===== src/rtl/csa_tree_pipe_acc.sv =====
// csa_tree_pipe_acc
//   Pipelined Wallace-style 3:2 carry-save reduction of N operands, followed by
//   a registered carry-propagate add that feeds a first/last framed accumulator.
//   A single global stall (adv) freezes every register while a result is held
//   and downstream is not ready.
//
// Ports
//   clk, rst            rising-edge clock, synchronous active-high reset
//   in_valid/in_ready   upstream handshake; in_ready = adv
//   in_data             N operands, operand k = in_data[k*W +: W]
//   in_signed           per-beat sign extension select (1 = two's complement)
//   in_first/in_last    accumulation frame delimiters
//   out_valid/out_ready downstream handshake
//   out_data            frame sum, OW = W + clog2(N) + ACC_BITS bits
//   out_ovf             sticky frame overflow, rule chosen by the last beat
module csa_tree_pipe_acc #(
    parameter int unsigned N         = 9,
    parameter int unsigned W         = 8,
    parameter int unsigned REG_EVERY = 2,
    parameter int unsigned ACC_BITS  = 8
) (
    input  logic                              clk,
    input  logic                              rst,
    input  logic                              in_valid,
    output logic                              in_ready,
    input  logic [N*W-1:0]                    in_data,
    input  logic                              in_signed,
    input  logic                              in_first,
    input  logic                              in_last,
    output logic                              out_valid,
    input  logic                              out_ready,
    output logic [W+$clog2(N)+ACC_BITS-1:0]   out_data,
    output logic                              out_ovf
);

    // Rows remaining after lvl levels of 3:2 compression.
    function automatic int unsigned rows_at(input int unsigned lvl);
        int unsigned r;
        r = N;
        for (int unsigned i = 0; i < lvl; i++) r = 2 * (r / 3) + r % 3;
        return r;
    endfunction

    function automatic int unsigned levels_for(input int unsigned n);
        int unsigned r;
        int unsigned l;
        r = n;
        l = 0;
        while (r > 2) begin
            r = 2 * (r / 3) + r % 3;
            l++;
        end
        return l;
    endfunction

    localparam int unsigned LOGN   = $clog2(N);
    localparam int unsigned OW     = W + LOGN + ACC_BITS;
    localparam int unsigned LEVELS = levels_for(N);

    logic adv;
    assign adv      = out_ready | ~out_valid;
    assign in_ready = adv;

    // Operand extension to the full accumulator width.
    logic [OW-1:0] ext_rows [N];
    logic [3:0]    side0;   // {valid, signed, first, last}

    assign side0 = {in_valid, in_signed, in_first, in_last};

    for (genvar k = 0; k < N; k++) begin : g_ext
        logic [W-1:0] op;
        assign op          = in_data[k*W +: W];
        assign ext_rows[k] = {{(OW-W){in_signed & op[W-1]}}, op};
    end

    // One generate block per CSA level; each is registered at every
    // REG_EVERY-th level and at the last level, otherwise it is pure wiring.
    for (genvar l = 0; l < LEVELS; l++) begin : g_lvl
        localparam int unsigned RI = rows_at(l);
        localparam int unsigned RO = rows_at(l + 1);
        localparam int unsigned NG = RI / 3;

        logic [OW-1:0] rows_in [RI];
        logic [OW-1:0] rows_d  [RO];
        logic [OW-1:0] rows_q  [RO];
        logic [3:0]    side_in;
        logic [3:0]    side_q;

        if (l == 0) begin : g_src
            assign rows_in = ext_rows;
            assign side_in = side0;
        end else begin : g_src
            assign rows_in = g_lvl[l-1].rows_q;
            assign side_in = g_lvl[l-1].side_q;
        end

        for (genvar g = 0; g < NG; g++) begin : g_csa
            logic [OW-1:0] a, b, c;
            assign a               = rows_in[3*g];
            assign b               = rows_in[3*g + 1];
            assign c               = rows_in[3*g + 2];
            assign rows_d[2*g]     = a ^ b ^ c;
            assign rows_d[2*g + 1] = ((a & b) | (a & c) | (b & c)) << 1;
        end

        // Rows left over from grouping by three bypass this level.
        for (genvar j = 0; j < RI % 3; j++) begin : g_pass
            assign rows_d[2*NG + j] = rows_in[3*NG + j];
        end

        if (((l + 1) % REG_EVERY == 0) || (l + 1 == LEVELS)) begin : g_reg
            always_ff @(posedge clk) begin
                if (rst) begin
                    side_q <= '0;
                end else if (adv) begin
                    side_q <= side_in;
                end
            end

            always_ff @(posedge clk) begin
                if (adv) begin
                    rows_q <= rows_d;
                end
            end
        end else begin : g_wire
            assign rows_q = rows_d;
            assign side_q = side_in;
        end
    end

    logic [OW-1:0] fin_a, fin_b;
    logic [3:0]    fin_side;

    if (LEVELS == 0) begin : g_fin
        assign fin_a    = ext_rows[0];
        assign fin_b    = ext_rows[1];
        assign fin_side = side0;
    end else begin : g_fin
        assign fin_a    = g_lvl[LEVELS-1].rows_q[0];
        assign fin_b    = g_lvl[LEVELS-1].rows_q[1];
        assign fin_side = g_lvl[LEVELS-1].side_q;
    end

    logic          fin_v, fin_s, fin_f, fin_l;
    logic [OW-1:0] tree_sum, acc, acc_sum, acc_nx;
    logic          carry, sovf;
    logic          ovf_u, ovf_s, ovf_u_nx, ovf_s_nx;

    assign {fin_v, fin_s, fin_f, fin_l} = fin_side;

    // Both overflow rules are tracked so the frame's last beat can pick one.
    always_comb begin
        tree_sum         = fin_a + fin_b;
        {carry, acc_sum} = {1'b0, acc} + {1'b0, tree_sum};
        sovf             = (acc[OW-1] == tree_sum[OW-1]) && (acc_sum[OW-1] != acc[OW-1]);
        acc_nx           = acc_sum;
        ovf_u_nx         = ovf_u | carry;
        ovf_s_nx         = ovf_s | sovf;
        if (fin_f) begin
            acc_nx   = tree_sum;
            ovf_u_nx = 1'b0;
            ovf_s_nx = 1'b0;
        end
    end

    always_ff @(posedge clk) begin
        if (rst) begin
            acc       <= '0;
            ovf_u     <= 1'b0;
            ovf_s     <= 1'b0;
            out_valid <= 1'b0;
            out_data  <= '0;
            out_ovf   <= 1'b0;
        end else if (adv) begin
            out_valid <= fin_v & fin_l;
            if (fin_v) begin
                acc   <= acc_nx;
                ovf_u <= ovf_u_nx;
                ovf_s <= ovf_s_nx;
                if (fin_l) begin
                    out_data <= acc_nx;
                    out_ovf  <= fin_s ? ovf_s_nx : ovf_u_nx;
                end
            end
        end
    end

endmodule


===== config.mk =====
export PLATFORM = ihp-sg13g2
export DESIGN_NAME = csa_tree_pipe_acc
export DESIGN_NICKNAME = d
export VERILOG_FILES = /design/src/rtl/csa_tree_pipe_acc.sv
export SDC_FILE = /design/constraint.sdc
export NUM_CORES = 1
export LEC_CHECK = 0
export ABC_AREA = 1
export BUFFER_PORTS_ARGS = -buffer_cell sg13g2_buf_2
export CORE_MARGIN = 24
export CORE_UTILIZATION = 50
export CTS_BUF_LIST = sg13g2_buf_2
export CTS_CLUSTER_DIAMETER = 150
export DETAILED_ROUTE_END_ITERATION = 12
export MAX_ROUTING_LAYER = Metal4
export PLACE_DENSITY = 0.69
export SYNTH_ARGS = -nofsm -noshare
export SYNTH_HDL_FRONTEND = slang
export SYNTH_SLANG_ARGS = --single-unit

===== constraint.sdc =====
create_clock -name clk -period 2.9 [get_ports clk]
set_clock_uncertainty 0.1 [all_clocks]
set_input_delay 0.435 -clock clk [delete_from_list [all_inputs] [get_ports clk]]
set_output_delay 0.435 -clock clk [all_outputs]
set_load 0.01 [all_outputs]

# [After elaboration in Yosys (flattened, before gate mapping)]
# Index checks and enable logic that the tools add are counted.
# Widths: inputs -> output; s select.
[op_classes] add_sub_neg=2 eq_ne=2 muxes=4 bitwise_logic=63 reduce_logical=3
[ops] op="$and 19x19->19" count=21
[ops] op="$xor 20x20->20" count=14
[ops] op="$or 19x19->19" count=14
[ops] op="$add 20x20->21" count=1
[ops] op="$add 20x20->20" count=1
[ops] op="$mux 20" count=1
[ops] op="$and 1x1->1" count=10
[ops] op="$mux 1" count=3
[ops] op="$or 1x1->1" count=3
[ops] op="$reduce_and 3->1" count=1
[ops] op="$reduce_and 2->1" count=1
[ops] op="$eq 1x1->1" count=1
[ops] op="$logic_and 1x1->1" count=1
[ops] op="$ne 1x1->1" count=1
[ops] op="$not 1->1" count=1
[word_totals] reg_bits=169 in_bits=79 output_inout_bits=23 elab_cells=88

# [Longest topological paths before layout]
# Gate-level depths: netlist (run 1).
[logic_depth] depth_word=7 depth_mapped=32 mapped_depth_nobuf=32

# [Worst setup path after synthesis (run 1)]
# Ideal clock, no wire load.
[synth_path] kind="register to register" start="reg g_lvl[3].rows_q (netlist bit fin_a[2])" end="reg out_ovf" setup_ns=0.121 t_arrival_ns=2.124 required_time_ns=2.679 setup_slack_ns=0.555 stages_incl_launch_ff=31 path_buffers=0 period_less_slack_ns=2.345 path_cell_list="dfrbpq_1 > nand2_2 > o21ai_1 > nand2_2 > nand2_2 > nand2_2 > nand2_2 > nand2_2 > nand2_2 > nand2_2 > nand2_2 > nand3_1 > nand2_2 > nand2_2 > nand2_2 > xnor2_1 > xnor2_1 > nand2_2 > nand2_2 > nand4_1 > nand2_2 > nand3_1 > nand2_2 > nand3_1 > nand2_2 > nand2_2 > nand3_1 > nand2_2 > nand2_2 > nand2_2 > a21oi_2"
[synth_between] elab_chain_len=7 elab_cells_between_ends=10 cone_classes="2 x add/sub; 2 x eq/ne; 3 x mux; 2 x bitwise; 1 x reduce/logical"
[synth_rtl] item="start, declared" line="85" text="logic [OW-1:0] rows_q [RO];"
[synth_rtl] item="start signal, assigned" line="122" text="rows_q <= rows_d;"
[synth_rtl] item="$add 20x20->20 (*)" line="153" text="tree_sum = fin_a + fin_b;"
[synth_rtl] item="$add 20x20->21" line="154" text="{carry, acc_sum} = {1'b0, acc} + {1'b0, tree_sum};"
[synth_rtl] item="$ne 1x1->1" line="155" text="sovf = (acc[OW-1] == tree_sum[OW-1]) && (acc_sum[OW-1] != acc[OW-1]);"
[synth_rtl] item="$logic_and 1x1->1" line="155"
[synth_rtl] item="$or 1x1->1" line="158" text="ovf_s_nx = ovf_s | sovf;"
[synth_rtl] item="$mux 1" line="159" text="if (fin_f) begin"
[synth_rtl] item="$mux 1 (*)" line="182" text="out_ovf <= fin_s ? ovf_s_nx : ovf_u_nx;"
[synth_rtl] item="end signal, assigned" line="182"
[synth_rtl] item="end, declared" line="33" text="output logic out_ovf"
# Every way passes the cells marked *; elsewhere a longest branch is shown, timed or not.
# A chain may end at the register's enable or synchronous reset.

# [Final worst setup path (run 1)]
[layout_path] start="reg g_lvl[3].rows_q (netlist bit fin_a[2])" end="reg out_data[19]"
[layout_between] elab_chain_len=3
[layout_rtl] item="$add 20x20->20 (*)" line="153"
[layout_rtl] item="$add 20x20->21" line="154"
[layout_rtl] item="$mux 20 (*)" line="159"
[layout_rtl] item="end signal, assigned" line="181" text="out_data <= acc_nx;"
[layout_rtl] item="end, declared" line="32" text="output logic [W+$clog2(N)+ACC_BITS-1:0] out_data,"
# Marked as above.

==> results of run 1 <==
[through the flow]
step / setup slack (ns) / std cells / instance area [sq um]
2_1_floorplan: 0.555 / 1126 / 14100
3_3_place_gp: 0.384 / 1240 / 15100
3_5_place_dp: 0.311 / 1240 / 15100
4_1_cts: 0.299 / 1304 / 15700
5_1_grt: 0.0265 / 1304 / 15700
6_report: 0.299 / 1304 / 15700
[routing by layer]
layer	track usage [%]	wire, um	share of wire [%]	vias up
Metal5	-	0	0	-
Metal3	11.9	11000	47	61
Metal4	0.0392	328	1.4	0
Metal1	-	-	-	3865
Metal2	16.1	12000	52	2839
[synth_stat cells (2+ instances only)]
cell type | n | area share (%)
a21oi_2 | 7 | 0.76
a21o_1 | 19 | 1.8
a22oi_1 | 15 | 1.2
nand4_1 | 2 | 0.16
inv_2 | 2 | 0.11
nand3_1 | 46 | 3.1
nand2b_1 | 7 | 0.48
buf_1 | 32 | 1.7
nand2_1 | 147 | 8.0
and2_1 | 3 | 0.20
nor3_1 | 14 | 0.95
dfrbpq_1 | 113 | 42
a21oi_1 | 147 | 10
xnor2_1 | 33 | 3.6
inv_1 | 112 | 4.6
nor2b_1 | 11 | 0.75
or2_1 | 19 | 1.3
nor2_1 | 106 | 5.8
o21ai_1 | 120 | 8.2
xor2_1 | 24 | 2.6
nand2_2 | 27 | 2.2
[state kept, by name, summed over array words and instances, names as in the netlist]
| signal | flops |
|---|---|
| out_ovf | 1 |
| acc | 20 |
| ovf_u | 1 |
| out_data | 20 |
| out_valid | 1 |
| g_lvl.g_csa.c | 19 |
| fin_a | 12 |
| fin_side | 4 |
| fin_b | 11 |
| ovf_s | 1 |
| g_lvl.g_csa.b | 9 |
| g_lvl.side_q | 4 |
| g_lvl.g_csa.a | 10 |
[worst max path at each step]
stage / to / slack [ns] / depth (start not counted) / startpoint
after detailed placement: acc[19] / 0.31 / 27 / fin_a[2]
after CTS: acc[19] / 0.30 / 27 / fin_a[2]
after global placement: out_ovf / 0.38 / 30 / fin_a[2]
final: out_data[19] / 0.30 / 27 / fin_a[2]
after global routing: out_data[19] / 0.03 / 27 / fin_a[2]
after floorplan: out_ovf / 0.56 / 30 / fin_a[2]
[where the power goes]
| part | switching, mW | internal [mW] | total (mW) |
|---|---|---|---|
| clock network | 0.413 | 0.346 | 0.760 |
| registers | 0.124 | 2.41 | 2.53 |
| logic | 1.04 | 0.676 | 1.72 |
| total | 1.58 | 3.43 | 5.01 |
[final cells by class]
cell class	instances	area (sq um)	share of cell area (%)
clock buffers	49	445	2.84
clock inverters	15	81.6	0.522
inverters	115	635	4.06
multi-input cells	752	6880	44.0
flip-flops and latches	113	5540	35.4
tie cells	113	820	5.24
repair buffers	147	1250	8.01
[cells by family after synthesis]
kind of cell / count (synthesis) / synth area share [%]
and+or+nand+nor: 386 / 23.3
xor gates and xnor gates: 57 / 6.21
other: 1 / 0.0545
buffers and inverters: 148 / 6.69
AOI/OAI and AO/OA: 308 / 22.0
DFF: 113 / 41.6
muxes: 1 / 0.136
==> metrics.txt, run 1 <==
leakage 694 nW; number of diodes 0; setup TNS 0 ns; Via Count roughly 6,800; row cnt between 40 and 50; Final Util 60.6%; Worst setup SP type register; distinct cell type count after synthesis 29; run status finished with violations; cts hold-fix bufs 0; Synth Register Bits 113; delay-heaviest family, CP simple AND/OR/NAND/NOR gates; setup violators final 0; Cells after Synth 1,014; GP Congestion roughly 0.65; Max-slew headroom 87.4%; Crit Path Category register to register; most frequent cells in the layout 152 x buf_2, 147 x nand2_1, 147 x a21oi_1; port bufs between 100 and 150; Core Region 0.0258 sq mm; WHS 0.106 ns; Reg-to-Reg End out_data[19]; worst hold path class primary input to register; clock tree sinks 113; H-Tree Depth 5; Post-CTS Setup Inserts 0; post-DP HPWL 18,600 um; flop-to-flop setup slack 0.30 ns; Nets between 1,000 and 1,500; max frequency 384 MHz; drt wl/cell about 18 um; final WL approximately 23,000 um; Setup crit end kind register; final worst path period need 2.60 ns; cell depth of the worst hold path 2; failing checks max-fanout violations; Initial DRT Pass Iterations 5; pwr dens ~320 mW/mm^2; DRC Markers 0; Power Total between 5 and 6 mW; Max Slew Vio Count 0; pin count of the biggest net entering global routing 17; total congestion overflow 0; Fillers around 1,500; CTS buffer count 49; fin crit share 89.7%; DR vias/cell a little over 5; Max-Cap Viols 0; Hold Path Sink out_ovf; synthesized area approximately 0.013 sq mm; CP Max Fanout 4; CP max-delay cell dfrbpq_1; Initial Utilization about half; antenna violations before repair 0; max incr delay on CP between 0.2 and 0.25 ns; Top Ports between 100 and 150; most used cell, CP nand2_2; first-pass GRT wire length ~38,000 um; vias in the first global route 6,941; layout cell share with drive strength beyond 1 approximately 15%; required time worst endpoint 3.08 ns; Syn. warnings 1; Final ANT Viol Nets 0; n_taps 0; RSZ-0062 raised after global routing no; Reg clk slew, reported paths around 0.04 ns; Synth Flop Type dfrbpq_1; die width 211 um; most common cell after layout, fill and taps aside buf_2; die area approximately 0.045 sq mm; Layout area overhead 17.6%; worst path bufs/invs 0; CTS tree built; clock root cell buf_2; First DRT Iteration DRCs between 150 and 200; Worst Max-Slew Pin Slew 0.316 ns; max-fanout violation count 1; FF-to-FF path depth 27; Mapped Avg Cell Area 13.1 sq um; post-cts sizing count 0; maximum VDD drop slightly above 9 mV; Seq/Total Area, Yosys 41.6%; Clock Latency Late Sink just over 0.4 ns; Hold Startpoint rst; Final Hold Fails 0; clock buffer depth 3; CP arrival approximately 2.8 ns; GRT Resource Usage Total 9.60%; die height 211 um; worst reg2reg path startpoint fin_a[2]
Power figures use the tool's default switching activity.
==> inputs of run 2 (changes only) <==
PLACE_DENSITY = 0.72   (was 0.69)
SETUP_SLACK_MARGIN = 0.4   (was unset)
clock period = 2.2 ns   (was 2.9 ns; I/O delays follow)
==> run 2 against run 1 <==
The run ends with max-fanout violations, negative setup slack unresolved. Fmax down 12%. Wire length up 27%. Total power up 73%. Sequential power up 32%.
==> metrics.txt, run 2 (same netlist as run 1, synthesis figures left out) <==
cell depth of the worst hold path 3; required time worst endpoint 2.39 ns; most frequent cells in the layout 211 x buf_1, 176 x buf_2, 129 x nand2_1; final setup margin -0.750 ns; placed cells approximately 1,300; DRC Markers 0; Layout area overhead 32.7%; number of diodes 0; leakage 615 nW; Top Ports 102; Finished Cell Area 0.0177 sq mm; fin crit share 134%; setup violators final 32; CP max-delay cell dfrbpq_2; Core Region 0.0258 sq mm; Initial DRT Pass Iterations 4; clock buffer depth 3; Final ANT Viol Nets 0; RSZ-0062 raised after global routing yes; total congestion overflow 0; die height 211 um; die area 0.0446 sq mm; placed cell area around 0.016 sq mm; Via Count 8,138; Max-Cap Viols 0; Final Hold Fails 0; pin count of the biggest net entering global routing 17; Non-Filler Instances ~1,500; Initial Utilization 51.5%; worst reg2reg path startpoint fin_b[2]; GRT Resource Usage Total about an eighth; Final Util 68.4%; drt wl/cell 19.5 um; final worst path period need between 2 and 3 ns; worst hold path class primary input to register; Fillers 1,277; Hold Path Sink g_lvl[1].side_q[3]; Crit Path Category register to register; First DRT Iteration DRCs 383; clock root cell buf_2; first-pass GRT wire length roughly 46,000 um; run status finished with violations; Setup crit end kind register; CTS buffer count 49; DR vias/cell between 5 and 6; WL Metal4 about 2200 um; flop-to-flop setup slack -0.75 ns; Reg clk slew, reported paths 0.05 ns; H-Tree Depth 5; row cnt 42; Max-slew headroom 90.8%; maximum VDD drop 12.4 mV; area of the multi-input gates between 0.007 and 0.008 sq mm; pwr dens 490 mW/mm^2; CTS tree built; Hold Startpoint in_valid; Worst Max-Slew Pin Slew 0.231 ns; layout cell share with drive strength beyond 1 19.2%; die width 211 um; max incr delay on CP 0.21 ns; Worst setup SP type register; CP Max Fanout 3; Max Slew Vio Count 0; max frequency 339 MHz; failing checks max-fanout violations, negative setup slack; Clock Latency Late Sink roughly 0.42 ns; Nets about 1,600; Reg-to-Reg End out_data[6]; port bufs just over 100; most used cell, CP buf_1; vias in the first global route 8,029; max-fanout violation count 1; n_taps 0; GP Congestion roughly 0.69; final WL 29,500 um; wl on Metal2 approximately 15,000 um; post-DP HPWL 19,300 um; sequential standard cell area 0.00554 sq mm; most common cell after layout, fill and taps aside buf_1; FF-to-FF path depth 33; antenna violations before repair 0; CP arrival 3.14 ns; Metal3 WL 12,100 um; clock tree sinks around 110
[run 2: timing repair]
| action | 4_1_cts | 5_1_grt |
|---|---|---|
| setup buffers | 115 | 9 |
| hold buffers | 2 | 2 |
| endpoints found under the hold margin | 1 | 2 |
| pin swaps | 22 | 21 |
| endpoints found under the setup margin | 26 | 34 |
| gates resized for setup | 33 | 60 |
[run 2: area by class of cell]
class | instances | share of cell area (%)
clock buffer | 49 | 2.52
tie | 113 | 4.64
multi-input combinational | 752 | 40.3
sequential | 113 | 31.4
timing repair buffer | 355 | 17.0
inverter | 115 | 3.65
clock inverter | 15 | 0.462
[run 2: worst max path at each step]
stage / from / endpoint / slack (ns) / cells past startpoint
2_1_floorplan: fin_b[2] / out_ovf / -0.12 / 30
3_5_place_dp: fin_a[3] / out_ovf / -0.27 / 31
5_1_grt: fin_a[2] / out_data[6] / -0.88 / 33
3_3_place_gp: fin_b[2] / out_ovf / -0.20 / 31
4_1_cts: fin_a[2] / out_ovf / -0.25 / 30
6_report: fin_b[2] / out_data[6] / -0.75 / 33
[run 2: stage by stage]
step	setup WS, ns	setup TNS (ns)	total power [mW]	hold slack (ns)
floorplan	-0.118	-0.459	5.22	0.167
global placement	-0.202	-1.41	5.91	0.179
detailed placement	-0.265	-2.22	5.99	0.182
CTS	-0.254	-4.70	7.77	0.0156
global route	-0.883	-21.20	9.20	0.000665
finish	-0.750	-16.40	8.66	0.0411
[run 2: where the power goes]
group | switching [mW] | internal (mW)
combinational | 2.28 | 2.03
sequential | 0.162 | 3.18
clock | 0.565 | 0.456
total | 3.00 | 5.66
[run 2: worst max-delay path: cells and delay by family (launching register included)]
family	cells	cell delay, ns
simple gates	11	0.76
flops	1	0.21
compound gates	2	0.27
buf+inv	20	1.50
[run 2: metal layers]
layer,part of all wire [%],global-route usage [%],vias up
Metal1,-,-,4289
Metal2,51,21.0,3562
Metal3,41,13.0,287
Metal4,7.5,1.06,0
Metal5,0,-,-
==> inputs of run 3 (changes only) <==
CORE_UTILIZATION = 54   (was 50)
PLACE_DENSITY = 0.77   (was 0.72)
==> run 3 against run 2 <==
The flow still finishes with violations (max-fanout violations, negative setup slack). Cell count fell by 4.4%. Hold slack improved by 0.018 ns. Core utilization rose by 3.4 points. Non-clock buffer count fell by 66. Total power fell by 11%. Clock power barely moved. Register-to-register slack improved by 0.35 ns. First-iteration DRC count fell by 10%. Via count fell by 7.6%. Wire length fell by 12%. Largest power group unchanged. Flip-flop and latch count did not move. Critical path depth fell by 2.
==> metrics.txt, run 3 (same netlist as run 1, synthesis figures left out) <==
required time worst endpoint approximately 2.4 ns; H-Tree Depth 5; DRC Markers 0; Crit Path Category register to register; clock buffer depth 3; fin crit share 118%; row cnt 40; most common cell after layout, fill and taps aside buf_2; internal power 5.14 mW; Worst Max-Slew Pin Slew 0.227 ns; final WL 26,000 um; Fillers 1,165; sequential standard cell area 0.00554 sq mm; GP Congestion 0.696; DR vias/cell 5.20; pin count of the biggest net entering global routing 17; worst reg2reg path startpoint fin_a[3]; final setup margin -0.399 ns; antenna violations before repair 0; Initial DRT Pass Iterations 5; Worst setup SP type register; clock tree sinks 113; cell depth of the worst hold path 3; Core Region ~0.024 sq mm; Top Ports 102; placed cells between 1,000 and 1,500; Clock Latency Late Sink 0.42 ns; Final Hold Fails 0; port bufs just over 100; GRT Resource Usage Total 11.3%; placed cell area 0.0158 sq mm; Via Count 7,516; FF-to-FF path depth 31; CTS buffer count 49; max incr delay on CP 0.22 ns; Clk pwr share 13.2%; Sw Share between 30% and 40%; Max Slew Vio Count 0; failing checks max-fanout violations, negative setup slack; total congestion overflow 0; max frequency approximately 380 MHz; pwr dens 452 mW/mm^2; Non-Filler Instances between 1,000 and 1,500; die width 205 um; Reg clk slew, reported paths approximately 0.050 ns; RSZ-0062 raised after global routing yes; n_taps 0; area of the multi-input gates 0.00712 sq mm; die height 205 um; Max-slew headroom 90.9%; Hold Startpoint in_first; CP Max Fanout 4; number of diodes 0; setup violators final 25; drt wl/cell ~18 um; die area 0.0420 sq mm; worst hold path class primary input to register; run status finished with violations; maximum VDD drop around 20 mV; Combinational Power Share 43.6%; NetSw 2.57 mW; final worst path period need 2.60 ns; post-DP HPWL 19,200 um; Max-Cap Viols 0; layout cell share with drive strength beyond 1 19.4%; CTS tree built; WHS 0.0595 ns; First DRT Iteration DRCs 344; leakage 509 nW; most frequent cells in the layout 179 x buf_2, 152 x buf_1, 129 x nand2_1; vias in the first global route 7,411; Final ANT Viol Nets 0; first-pass GRT wire length 41,500 um; Initial Utilization between 50% and 60%; Power Total 7.71 mW; worst setup path start fin_a[3]; Sequential Power Share 43.2%; most used cell, CP buf_1; Finished Cell Area 0.0170 sq mm; CP max-delay cell dfrbpq_2; Layout area overhead 28.0%; Nets 1,512; Setup crit end kind register; max-fanout violation count 1; clock root cell buf_2; Place WS -0.265 ns; CP arrival 2.80 ns
run 3: power by group through the flow:
stage	Sequential (mW)	Clock (mW)	Combinational [mW]
after floorplan	3.34	0	1.88
after global placement	3.35	0	2.60
after detailed placement	3.36	0	2.67
after CTS	3.33	1.03	2.94
after global routing	3.36	1.14	3.70
final	3.33	1.02	3.36
run 3: stage by stage:
step | setup TNS (ns) | utilization, %
finish | -6.52 | 71.8
global route | -11.39 | 71.8
CTS | -3.50 | 70.4
detailed placement | -2.13 | 66.6
global placement | -1.35 | 66.6
floorplan | -0.459 | -
run 3: critical path, delay by kind of cell, from the launching register on:
family / cells / cell delay [ns]
buffers and inverters: 21 / 1.44
and+or+nand+nor: 5 / 0.29
DFF: 1 / 0.22
AOI/OAI and AO/OA: 3 / 0.22
xor gates and xnor gates: 2 / 0.22
run 3: timing repair:
item | CTS | global route
resized for setup | 15 | 56
pin swaps | 12 | 26
setup endpoints to repair | 25 | 36
endpoints found under the hold margin | 2 | 3
setup buffers | 41 | 14
hold buffers | 1 | 3
run 3: routing by layer:
metal	vias to the layer above	global-route usage, %	wire, um
Metal5	-	-	0
Metal2	3200	20.1	13900
Metal1	4158	-	-
Metal3	158	13.1	11300
Metal4	0	0	823
run 3: worst paths after layout:
kind	to	slack, ns
setup / recovery	out_data[5]	-0.40
hold / removal	g_lvl[1].side_q[1]	0.06
setup reg to reg	out_data[5]	-0.40
hold reg to reg	g_lvl[1].side_q[3]	0.20
run 3: final cells by class:
class	instances	share of cell area (%)
multi-input combinational	752	41.8
sequential	113	32.5
timing repair buffer	289	14.1
tie	113	4.81
inverter	115	3.72
clock buffer	49	2.61
clock inverter	15	0.479
